===== src/rtl/lsu_pkg.sv =====
// Shared types and helpers for the MEM-stage load/store bus controller.
package lsu_pkg;

    typedef enum logic [2:0] {
        IDLE,
        REQ0,
        WAIT0,
        REQ1,
        WAIT1,
        RESP
    } state_t;

    typedef logic [1:0] size_t;

    localparam size_t SZ_B = 2'd0;
    localparam size_t SZ_H = 2'd1;
    localparam size_t SZ_W = 2'd2;

    function automatic logic [2:0] size_bytes(input size_t sz);
        case (sz)
            SZ_B:    return 3'd1;
            SZ_H:    return 3'd2;
            default: return 3'd4;
        endcase
    endfunction

    // An access needs a second beat when its last byte falls into the next word.
    function automatic logic is_split(input size_t sz, input logic [1:0] off);
        return ({2'b00, off} + {1'b0, size_bytes(sz)}) > 4'd4;
    endfunction

endpackage


===== src/rtl/lsu_bus_ctrl_if.sv =====
// Pipeline-side request/response and data-bus signals of the load/store controller.
interface lsu_bus_ctrl_if #(parameter int ADDR_W = 32);

    logic              req_valid;
    logic              req_ready;
    logic              req_we;
    logic              req_lb;
    logic              req_lh;
    logic [ADDR_W-1:0] req_addr;
    logic [31:0]       req_wdata;
    logic              rsp_valid;
    logic [31:0]       rsp_data;
    logic              stall;
    logic              bus_req;
    logic              bus_we;
    logic [ADDR_W-1:0] bus_addr;
    logic [3:0]        bus_be;
    logic [31:0]       bus_wdata;
    logic              bus_gnt;
    logic              bus_rvalid;
    logic [31:0]       bus_rdata;

    modport master (
        output req_valid, req_we, req_lb, req_lh, req_addr, req_wdata,
        output bus_gnt, bus_rvalid, bus_rdata,
        input  req_ready, rsp_valid, rsp_data, stall,
        input  bus_req, bus_we, bus_addr, bus_be, bus_wdata
    );

    modport slave (
        input  req_valid, req_we, req_lb, req_lh, req_addr, req_wdata,
        input  bus_gnt, bus_rvalid, bus_rdata,
        output req_ready, rsp_valid, rsp_data, stall,
        output bus_req, bus_we, bus_addr, bus_be, bus_wdata
    );

endinterface


===== src/rtl/lsu_lane_align.sv =====
// Byte-lane steering: per-beat byte enables and write data, plus load merge and size mask.
module lsu_lane_align
    import lsu_pkg::*;
(
    input  size_t       size,
    input  logic [1:0]  off,
    input  logic        beat,
    input  logic [31:0] wdata,
    input  logic [31:0] rdata0,
    input  logic [31:0] rdata1,
    output logic [3:0]  be,
    output logic [31:0] wdata_lane,
    output logic [31:0] load_data
);

    logic [3:0]  size_mask;
    logic [31:0] data_mask;
    logic [4:0]  lo_shift;
    logic [5:0]  hi_shift;

    // Beat 1 carries the bytes that spilled past the word boundary of beat 0.
    always_comb begin
        size_mask = 4'b1111;
        data_mask = 32'hFFFF_FFFF;
        case (size)
            SZ_B: begin
                size_mask = 4'b0001;
                data_mask = 32'h0000_00FF;
            end
            SZ_H: begin
                size_mask = 4'b0011;
                data_mask = 32'h0000_FFFF;
            end
            default: ;
        endcase

        lo_shift = {off, 3'b000};
        hi_shift = 6'd32 - {1'b0, lo_shift};

        if (beat) begin
            be         = size_mask >> (3'd4 - {1'b0, off});
            wdata_lane = wdata >> hi_shift;
        end else begin
            be         = size_mask << off;
            wdata_lane = wdata << lo_shift;
        end

        load_data = ((rdata0 >> lo_shift) | (rdata1 << hi_shift)) & data_mask;
    end

endmodule


===== src/rtl/lsu_bus_ctrl.sv =====
// MEM-stage load/store controller: one access at a time, split into at most two
// word-aligned bus beats, with the pipeline stalled until the response pulse.
module lsu_bus_ctrl
    import lsu_pkg::*;
#(
    parameter int ADDR_W = 32
) (
    input  logic         clk,
    input  logic         rst,
    lsu_bus_ctrl_if.slave lsu
);

    state_t            state;
    state_t            state_next;
    logic              accept;
    logic              beat;
    logic              in_req;
    size_t             req_size;

    logic              we_q;
    size_t             size_q;
    logic [1:0]        off_q;
    logic              split_q;
    logic [ADDR_W-1:0] addr_q;
    logic [31:0]       wdata_q;
    logic [31:0]       rdata0_q;
    logic              rsp_valid_q;
    logic [31:0]       rsp_data_q;

    logic [3:0]        lane_be;
    logic [31:0]       lane_wdata;
    logic [31:0]       lane_rdata0;
    logic [31:0]       load_data;

    assign accept   = lsu.req_valid && (state == IDLE);
    assign req_size = lsu.req_lb ? SZ_B : (lsu.req_lh ? SZ_H : SZ_W);
    assign beat     = (state == REQ1) || (state == WAIT1);
    assign in_req   = (state == REQ0) || (state == REQ1);

    // In WAIT0 the low word is still on the bus, so merge straight from it.
    assign lane_rdata0 = (state == WAIT0) ? lsu.bus_rdata : rdata0_q;

    lsu_lane_align u_lane_align (
        .size       (size_q),
        .off        (off_q),
        .beat       (beat),
        .wdata      (wdata_q),
        .rdata0     (lane_rdata0),
        .rdata1     (lsu.bus_rdata),
        .be         (lane_be),
        .wdata_lane (lane_wdata),
        .load_data  (load_data)
    );

    always_ff @(posedge clk or posedge rst) begin
        if (rst) begin
            state <= IDLE;
        end else begin
            state <= state_next;
        end
    end

    // Bus beat outputs are driven only while requesting, so they read as zero otherwise.
    always_comb begin
        state_next    = state;
        lsu.bus_req   = in_req;
        lsu.bus_we    = 1'b0;
        lsu.bus_addr  = '0;
        lsu.bus_be    = 4'b0000;
        lsu.bus_wdata = 32'h0;
        lsu.req_ready = (state == IDLE);
        lsu.stall     = (state != IDLE) || lsu.req_valid;
        lsu.rsp_valid = rsp_valid_q;
        lsu.rsp_data  = rsp_data_q;

        if (in_req) begin
            lsu.bus_we    = we_q;
            lsu.bus_addr  = beat ? (addr_q + ADDR_W'(4)) : addr_q;
            lsu.bus_be    = lane_be;
            lsu.bus_wdata = we_q ? lane_wdata : 32'h0;
        end

        case (state)
            IDLE:  if (accept) state_next = REQ0;
            REQ0: begin
                if (lsu.bus_gnt) begin
                    if (!we_q)        state_next = WAIT0;
                    else if (split_q) state_next = REQ1;
                    else              state_next = RESP;
                end
            end
            WAIT0: if (lsu.bus_rvalid) state_next = split_q ? REQ1 : RESP;
            REQ1:  if (lsu.bus_gnt) state_next = we_q ? RESP : WAIT1;
            WAIT1: if (lsu.bus_rvalid) state_next = RESP;
            RESP:  state_next = IDLE;
            default: state_next = IDLE;
        endcase
    end

    always_ff @(posedge clk or posedge rst) begin
        if (rst) begin
            we_q    <= 1'b0;
            size_q  <= SZ_W;
            off_q   <= 2'b00;
            split_q <= 1'b0;
            addr_q  <= '0;
            wdata_q <= 32'h0;
        end else if (accept) begin
            we_q    <= lsu.req_we;
            size_q  <= req_size;
            off_q   <= lsu.req_addr[1:0];
            split_q <= is_split(req_size, lsu.req_addr[1:0]);
            addr_q  <= {lsu.req_addr[ADDR_W-1:2], 2'b00};
            wdata_q <= lsu.req_wdata;
        end
    end

    // Response is registered on the way into RESP; rsp_data holds until the next one.
    always_ff @(posedge clk or posedge rst) begin
        if (rst) begin
            rdata0_q    <= 32'h0;
            rsp_valid_q <= 1'b0;
            rsp_data_q  <= 32'h0;
        end else begin
            if ((state == WAIT0) && lsu.bus_rvalid) begin
                rdata0_q <= lsu.bus_rdata;
            end
            rsp_valid_q <= (state_next == RESP);
            if (state_next == RESP) begin
                rsp_data_q <= we_q ? 32'h0 : load_data;
            end
        end
    end

endmodule


===== src/flat_wrapper.sv =====
// flat-port wrapper written by rule: the top's interface ports become plain ports
module lsu_bus_ctrl_flat import lsu_pkg::*;
#(
    parameter int ADDR_W = 32
)
  (clk, rst, lsu_req_valid, lsu_req_we, lsu_req_lb, lsu_req_lh, lsu_req_addr, lsu_req_wdata, lsu_bus_gnt, lsu_bus_rvalid, lsu_bus_rdata, lsu_req_ready, lsu_rsp_valid, lsu_rsp_data, lsu_stall, lsu_bus_req, lsu_bus_we, lsu_bus_addr, lsu_bus_be, lsu_bus_wdata);
  lsu_bus_ctrl_if #(.ADDR_W(ADDR_W)) lsu_i ();
  input  logic clk;
  input  logic rst;
  input wire logic [$bits(lsu_i.req_valid)-1:0] lsu_req_valid;
  input wire logic [$bits(lsu_i.req_we)-1:0] lsu_req_we;
  input wire logic [$bits(lsu_i.req_lb)-1:0] lsu_req_lb;
  input wire logic [$bits(lsu_i.req_lh)-1:0] lsu_req_lh;
  input wire logic [$bits(lsu_i.req_addr)-1:0] lsu_req_addr;
  input wire logic [$bits(lsu_i.req_wdata)-1:0] lsu_req_wdata;
  input wire logic [$bits(lsu_i.bus_gnt)-1:0] lsu_bus_gnt;
  input wire logic [$bits(lsu_i.bus_rvalid)-1:0] lsu_bus_rvalid;
  input wire logic [$bits(lsu_i.bus_rdata)-1:0] lsu_bus_rdata;
  output wire logic [$bits(lsu_i.req_ready)-1:0] lsu_req_ready;
  output wire logic [$bits(lsu_i.rsp_valid)-1:0] lsu_rsp_valid;
  output wire logic [$bits(lsu_i.rsp_data)-1:0] lsu_rsp_data;
  output wire logic [$bits(lsu_i.stall)-1:0] lsu_stall;
  output wire logic [$bits(lsu_i.bus_req)-1:0] lsu_bus_req;
  output wire logic [$bits(lsu_i.bus_we)-1:0] lsu_bus_we;
  output wire logic [$bits(lsu_i.bus_addr)-1:0] lsu_bus_addr;
  output wire logic [$bits(lsu_i.bus_be)-1:0] lsu_bus_be;
  output wire logic [$bits(lsu_i.bus_wdata)-1:0] lsu_bus_wdata;
  assign lsu_i.req_valid = lsu_req_valid;
  assign lsu_i.req_we = lsu_req_we;
  assign lsu_i.req_lb = lsu_req_lb;
  assign lsu_i.req_lh = lsu_req_lh;
  assign lsu_i.req_addr = lsu_req_addr;
  assign lsu_i.req_wdata = lsu_req_wdata;
  assign lsu_i.bus_gnt = lsu_bus_gnt;
  assign lsu_i.bus_rvalid = lsu_bus_rvalid;
  assign lsu_i.bus_rdata = lsu_bus_rdata;
  assign lsu_req_ready = lsu_i.req_ready;
  assign lsu_rsp_valid = lsu_i.rsp_valid;
  assign lsu_rsp_data = lsu_i.rsp_data;
  assign lsu_stall = lsu_i.stall;
  assign lsu_bus_req = lsu_i.bus_req;
  assign lsu_bus_we = lsu_i.bus_we;
  assign lsu_bus_addr = lsu_i.bus_addr;
  assign lsu_bus_be = lsu_i.bus_be;
  assign lsu_bus_wdata = lsu_i.bus_wdata;
  lsu_bus_ctrl #(.ADDR_W(ADDR_W)) u_core (.clk(clk), .rst(rst), .lsu(lsu_i));
endmodule

===== config.mk =====
export PLATFORM = ihp-sg13g2
export DESIGN_NAME = lsu_bus_ctrl_flat
export DESIGN_NICKNAME = d
export VERILOG_FILES = /design/src/rtl/lsu_pkg.sv /design/src/rtl/lsu_bus_ctrl_if.sv /design/src/rtl/lsu_lane_align.sv /design/src/rtl/lsu_bus_ctrl.sv /design/src/flat_wrapper.sv
export SDC_FILE = /design/constraint.sdc
export NUM_CORES = 1
export LEC_CHECK = 0
export ABC_AREA = 1
export BUFFER_PORTS_ARGS = -buffer_cell sg13g2_buf_2
export CORE_ASPECT_RATIO = 1.4
export CORE_MARGIN = 17
export CORE_UTILIZATION = 50
export CTS_CLUSTER_SIZE = 7
export DETAILED_ROUTE_END_ITERATION = 12
export PLACE_DENSITY = 0.73
export SKIP_CTS_REPAIR_TIMING = 1
export SLEW_MARGIN = 30
export SYNTH_ARGS = -nofsm -noshare
export SYNTH_HDL_FRONTEND = slang
export SYNTH_SLANG_ARGS = --single-unit
export TNS_END_PERCENT = 10

===== constraint.sdc =====
create_clock -name clk -period 7.5 [get_ports clk]
set_clock_uncertainty 0.1 [all_clocks]
set_input_delay 0.75 -clock clk [delete_from_list [all_inputs] [get_ports clk]]
set_output_delay 0.75 -clock clk [all_outputs]
set_load 0.05 [all_outputs]

==> reports/results.ini, run 1 <==
[run_status]
outcome = complete, but fails checks
failing_checks = max-fanout violations

[sta]
worst_slew_pin_slew_ns = 0.615
drv_slew = 0
number_of_max_fanout_violations_in_the_final_report = 1
setup_tns_after_final_layout_ns = 0
max-slew-margin-rel = 0.755
final_hold_viol_count = 0
setup_ws_ns = 4.35
period_minus_slack_ns = 3.15
period_share = 0.420
fmaxAchievable_mhz = 318
setup_repair_after_global_routing_missed_its_margin = no
setup_viol = 0

[worst_setup_path]
worstPathBufferInverterCount = 1
critPathTopFamily = simple AND/OR/NAND/NOR gates
reg2reg_from = u_core.state[1]$_DFF_PP0_
cp.required_ns = 6.65
worstSetupEndpointType = output pin
path_max_fanout = 8
ff_to_ff_path_depth = 12
crit_path_top_delay_cell = nand4_1
rr_endpoint = u_core.lsu.rsp_data[24]$_DFFE_PP0P_
critPathArrivalTime_ns = 2.30
path_cells = nand3_1 -> nand2_2 -> nand4_1 -> nor3_2 -> nand4_1 -> nor2_2 -> nand2_2 -> nor4_2 -> nor2_1 -> nor2_1 -> buf_2
critical_path_class = reg -> out
critPathLaunchType = flop
crit_path_max_incr_delay_ns = 0.29
timing.reg2reg.setup_slack_ns = 4.93

[clock_network]
htreeDepth = 5
cts_tree = built
numCtsBuffers = 49
clock_latency_reported_for_the_late_side_of_the_worst_skew_pair_ns = 0.37
root_buffer = buf_8
clkSinkCount = 136
clockBufferDepth = 3
cts.reportedPaths.clkPinSlew_ns = 0.02

[routing]
pre_repair_dr_iteration_count = 5
viasPerCell = 6.08
avgRoutedWirePerCell_um = 26.0
detail_route.wirelength_mm = 37.1
drc_errors = 0
vias = 8675
drt_first_iter_violations = 613
drtAntennaViolNets = 0

[hold_path]
timing.hold.worst.class = reg -> reg
min_from = u_core.rdata0_q[24]$_DFFE_PP0P_
min_delay_path_depth = 2
holdPathEnd = u_core.rdata0_q[24]$_DFFE_PP0P_

[die]
die_area_um2 = 43000
initial_utilization = 0.513
floorplan.io_pins = 209
coreArea_um2 = 29100
well_tap_cell_count = 0
dieWidth_um = 180
fp.dieH_um = 239
floorplan.rows = 53

[synthesis]
yosys_register_bits = 136
top_cell_types_by_occurrence_after_synthesis = 184 x nand2_1, 170 x o21ai_1, 153 x inv_1, 136 x dfrbpq_1, 122 x nor2_1
synth_top_cells_by_area = dfrbpq_1 45%, o21ai_1 10%, nand2_1 8.9%
post_synth_num_cell_types = 30
postSynth.topFlopCell = dfrbpq_1
synth_top_area_share = 0.446
yosys_warnings = 1
post-synth-top-count-cell = nand2_1
synth.avg_cell_area_um2 = 13.2
synthesis.instances = 1128
synth-seq-area-share = 0.446
post_synth_instance_area_um2 = 14900
yosysTopAreaCell = dfrbpq_1

[placed_design]
detailed_place.area_um2 = 17000
post-place-cells = 1370
detailedPlace.worstSlack_ns = 4.81
hpwlAfterDp_mm = 29.9
finalWeightedCongestion = 0.570
number_of_buffers_inserted_by_port_buffering = 206

[global_routing]
maximum_number_of_pins_on_one_net_before_global_route_repair = 17
grtUsageTotal = 0.115
first_global_vias = 8469
grt_first_pass_wirelength_mm = 57.3
grt_remaining_overflow = 0
antenna_found_initial = 0

[pwr]
total_leakage_power_nw = 773
ir_drop_v = 0.00392
powerDensity_nw_per_um2 = 227
power.share.combinational = 0.416
power.net_switching_w = 0.00162
power.switching_fraction = 0.384
clockPowerShare = 0.214
p_seq_frac = 0.370
internal_power_contribution_w = 0.00259

[final_layout]
antenna-diode-count = 0
layout-drive-gt1-share = 0.192
instances_no_fill = 1427
num-nets-final = 1525
syn_to_final_growth_pct = 24.1
design_area_um2 = 18500

[flow_run]
max_cap_violations = 0

[cell type report]
| cell class | count | area (µm²) |
|---|---|---|
| multi-input combinational | 764 | 6820 |
| clock buffer | 49 | 1500 |
| clock inverter | 8 | 43.5 |
| inverter | 154 | 840 |
| tie | 2 | 14.5 |
| sequential | 136 | 6660 |
| timing repair buffer | 314 | 2650 |
| fill | 1574 | 10600 |
[worst min-delay path: cells and delay by family, from the launching register on]
| kind | cells | cell delay, ns |
|---|---|---|
| AO/OA/AOI/OAI | 1 | 0.04 |
| flip-flops | 1 | 0.17 |
| AND/OR/NAND/NOR | 1 | 0.04 |
[logic make-up after synthesis]
logic type             synth area share
multiplexers                     0.0292
other                          0.000486
buffers and inverters            0.0967
flip-flops                        0.446
AND/OR/NAND/NOR                   0.225
AO/OA/AOI/OAI                     0.203
[stage by stage]
stage                util  power (W)  hold slack [ns]
finish              0.636    0.00421            0.192
global route        0.636    0.00444            0.203
CTS                 0.636    0.00422            0.192
detailed placement  0.583    0.00331            0.181
global placement    0.583    0.00328            0.179
floorplan               -    0.00280            0.166
[worst max path at each step]
stage                                          to  cells past startpoint                      start  slack, ns
finish                           lsu_bus_addr[30]                     11  u_core.state[1]$_DFF_PP0_       4.35
global route                     lsu_bus_addr[31]                     11  u_core.state[1]$_DFF_PP0_       4.17
CTS                              lsu_bus_addr[30]                     11  u_core.state[1]$_DFF_PP0_       4.37
detailed placement               lsu_bus_addr[30]                     11  u_core.state[1]$_DFF_PP0_       4.81
global placement                 lsu_bus_addr[26]                      9  u_core.state[1]$_DFF_PP0_       4.89
floorplan           u_core.addr_q[10]$_DFFE_PP0P_                      1                        rst       4.12
[per-layer routing]
metal | track usage | wire [µm] | vias to the layer above
Metal5 | 0 | 36 | -
Metal4 | 0.00717 | 2490 | 6
Metal3 | 0.174 | 16000 | 350
Metal2 | 0.293 | 18500 | 3915
Metal1 | - | - | 4404
[power groups by stage]
stage | sequential (W) | clock (W) | combinational [W]
finish | 0.00156 | 0.000901 | 0.00175
global route | 0.00159 | 0.000946 | 0.00191
CTS | 0.00156 | 0.000908 | 0.00175
detailed placement | 0.00157 | 0 | 0.00174
global placement | 0.00156 | 0 | 0.00172
floorplan | 0.00163 | 0 | 0.00117
[flip-flops by register name (all words and copies together) (netlist names)]
| register | cells |
|---|---|
| u_core.off_q | 2 |
| u_core.lsu.rsp_data | 32 |
| u_core.split_q | 1 |
| u_core.wdata_q | 32 |
| u_core.we_q | 1 |
| u_core.state | 3 |
| u_core.size_q | 2 |
| u_core.rdata0_q | 32 |
| u_core.lsu.rsp_valid | 1 |
| u_core.addr_q | 30 |
[layout by cell type, fill, tap and decap left out, drive strengths merged, types with 2 or more instances in the layout]
| master | Yosys | routed |
|---|---|---|
| nor2b | 6 | 6 |
| a22oi | 20 | 20 |
| dfrbpq | 136 | 136 |
| nand3b | 3 | 3 |
| nor4 | 5 | 5 |
| a21oi | 113 | 113 |
| a21o | 6 | 6 |
| nor2 | 128 | 128 |
| inv | 154 | 162 |
| nand2 | 189 | 189 |
| nand3 | 35 | 35 |
| a221oi | 11 | 11 |
| nand2b | 11 | 11 |
| o21ai | 170 | 170 |
| buf | 73 | 363 |
| tielo | 1 | 2 |
| nor3 | 35 | 35 |
| nand4 | 7 | 7 |
| mux2 | 24 | 24 |
Power figures use the tool's default switching activity.
==> inputs of run 2 (changes only) <==
- PLACE_DENSITY: 0.73 -> 0.76
- clock period: 7.5 -> 2.5 ns (I/O delays scaled with it)
==> run 2 against run 1 <==
  * The flow finishes with violations (negative hold slack, max-fanout violations)
  * Final area grew 8.8%
  * Clock power increased to 3.0 times the previous value
  * Die area is the same
  * Wire length rose by 9.8%
  * Clock-buffer cell count did not move
  * Register-to-register slack lost 4.5 ns
  * Hold slack worse by 0.20 ns
  * Core utilization increased by 5.6 points
  * Power rose to 3.1 times the previous value
  * Combinational power grew to 3.2 times the previous value
==> reports/results.ini, run 2 (synthesized netlist as in run 1, its figures left out) <==
[run_status]
outcome = complete, but fails checks
failing_checks = negative hold slack, max-fanout violations

[placed_design]
number_of_buffers_inserted_by_port_buffering = 206  ; unchanged
finalWeightedCongestion = 0.579  ; +1.7%
detailed_place.area_um2 = 17100  ; +0.52%
hpwlAfterDp_mm = 30.4  ; +1.6%

[die]
dieWidth_um = 180  ; unchanged
fp.dieH_um = 239  ; unchanged
coreArea_um2 = 29100  ; unchanged
floorplan.io_pins = 209  ; unchanged
floorplan.rows = 53  ; unchanged
well_tap_cell_count = 0  ; unchanged
initial_utilization = 0.513  ; unchanged
die_area_um2 = 43000  ; unchanged

[final_layout]
num-nets-final = 1636  ; +7.3%
syn_to_final_growth_pct = 35.0
fin_util = 0.692  ; +0.0559
most_frequent_standard_cell_in_the_layout_excluding_fill_and_tap_cells = buf_2
antenna-diode-count = 0  ; unchanged
final_cell_mix = 206 x buf_2, 184 x nand2_1, 170 x o21ai_1, 159 x inv_1
layout-drive-gt1-share = 0.189  ; -0.00345
fillerInstances = 1410  ; -10%
design_area_um2 = 20200  ; +8.8%

[clock_network]
clock_latency_reported_for_the_late_side_of_the_worst_skew_pair_ns = 0.37  ; about the same
root_buffer = buf_8
cts_tree = built
clockBufferDepth = 3  ; unchanged
htreeDepth = 5  ; unchanged
clkSinkCount = 136  ; unchanged
numCtsBuffers = 49  ; unchanged
cts.reportedPaths.clkPinSlew_ns = 0.02  ; about the same

[pwr]
ir_drop_v = 0.0100  ; +150%
total_leakage_power_nw = 715  ; -7.5%
powerDensity_nw_per_um2 = 642  ; +180%

[routing]
viasPerCell = 6.16  ; +1.3%
drt_first_iter_violations = 923  ; +51%
avgRoutedWirePerCell_um = 26.5  ; +1.9%
pre_repair_dr_iteration_count = 5  ; unchanged
drtAntennaViolNets = 0  ; unchanged
detail_route.wirelength_mm = 40.7  ; +9.8%
drc_errors = 0  ; unchanged
vias = 9474  ; +9.2%

[sta]
final_hold_slack_ns = -0.00371  ; -0.195 ns
number_of_max_fanout_violations_in_the_final_report = 1  ; unchanged
period_minus_slack_ns = 2.40
max-slew-margin-rel = 0.844  ; +0.0896
worst_slew_pin_slew_ns = 0.390  ; -0.225 ns
final_hold_viol_count = 3  ; +3
period_share = 0.959
setup_viol = 0  ; unchanged
drv_slew = 0  ; unchanged
fmaxAchievable_mhz = 417

[global_routing]
first_global_vias = 8642  ; +2.0%
grt_first_pass_wirelength_mm = 58.5  ; +2.0%
antenna_found_initial = 0  ; unchanged
grtUsageTotal = 0.117  ; +0.00230
grt_remaining_overflow = 0  ; unchanged
maximum_number_of_pins_on_one_net_before_global_route_repair = 17  ; unchanged

[worst_setup_path]
critPathLaunchType = flop
cp.required_ns = 2.15  ; -4.50 ns
critPathArrivalTime_ns = 2.05  ; -0.25 ns
path_max_fanout = 5  ; -3
worstSetupEndpointType = output pin
critical_path_class = reg -> out

[hold_path]
timing.hold.worst.class = in -> reg

[flow_run]
max_cap_violations = 0  ; unchanged

==> run 2: per-stage QoR <==
| stage | setup WS (ns) | total power, W | TNS, ns | std cells |
|---|---|---|---|---|
| detailed placement | 0.309 | 0.00997 | 0 | 1381 |
| global placement | 0.415 | 0.00988 | 0 | 1381 |
| finish | 0.102 | 0.0130 | 0 | 1538 |
| global route | -0.0679 | 0.0136 | -0.460 | 1538 |
| CTS | -0.156 | 0.0127 | -1.39 | 1438 |
| floorplan | 0.349 | 0.00838 | 0 | 1129 |
==> run 2: per-layer routing <==
| metal | up-vias | GRT usage | wire [µm] | part of all wire |
|---|---|---|---|---|
| Metal3 | 481 | 0.172 | 16600 | 0.41 |
| Metal2 | 4348 | 0.307 | 20900 | 0.51 |
| Metal4 | 16 | 0.00550 | 3140 | 0.077 |
| Metal5 | - | 0 | 57 | 0.0014 |
| Metal1 | 4629 | - | - | - |
==> run 2: power by group <==
part           total [W]  internal, W  switching [W]
Sequential       0.00469      0.00429       0.000399
Clock            0.00274      0.00190       0.000837
Combinational    0.00552      0.00171        0.00381
==> run 2: final cells by class <==
cell class / instances / area (µm²) / share of cell area
multi-input cells: 764 / 6860 / 0.340
flip-flops and latches: 136 / 6670 / 0.331
repair buffers: 425 / 4240 / 0.210
clock buffers: 49 / 1500 / 0.0746
inverters: 154 / 844 / 0.0418
clock inverters: 8 / 43.5 / 0.00216
tie cells: 2 / 14.5 / 0.000720
==> run 2: worst paths after layout <==
check                                                start                                  end  slack [ns]  depth (start not counted)
max                              u_core.state[2]$_DFF_PP0_                     lsu_bus_addr[30]        0.10                         14
min reg2reg                u_core.rdata0_q[26]$_DFFE_PP0P_      u_core.rdata0_q[26]$_DFFE_PP0P_        0.19                          2
min in group asynchronous                              rst  u_core.lsu.rsp_data[14]$_DFFE_PP0P_        0.16                          3
max reg2reg                      u_core.state[1]$_DFF_PP0_   u_core.lsu.rsp_data[3]$_DFFE_PP0P_        0.42                         11
min                                      lsu_bus_rdata[30]      u_core.rdata0_q[30]$_DFFE_PP0P_      -0.004                          3
max in group asynchronous                              rst       u_core.wdata_q[19]$_DFFE_PP0P_        1.58                          5
==> run 2: critical path, stage by stage (launching register included) <==
cell and delay [ns]:
dfrbpq_2 0.21, inv_2 0.05, nand3_1 0.09, nand2_2 0.07, nand4_1 0.10, buf_4 0.12, nor4_2 0.23, nand2_2 0.13
nor2_1 0.09, nand3_1 0.14, nor2_2 0.11, nand3_1 0.11, nand2_1 0.06, nor2_1 0.05, buf_2 0.14
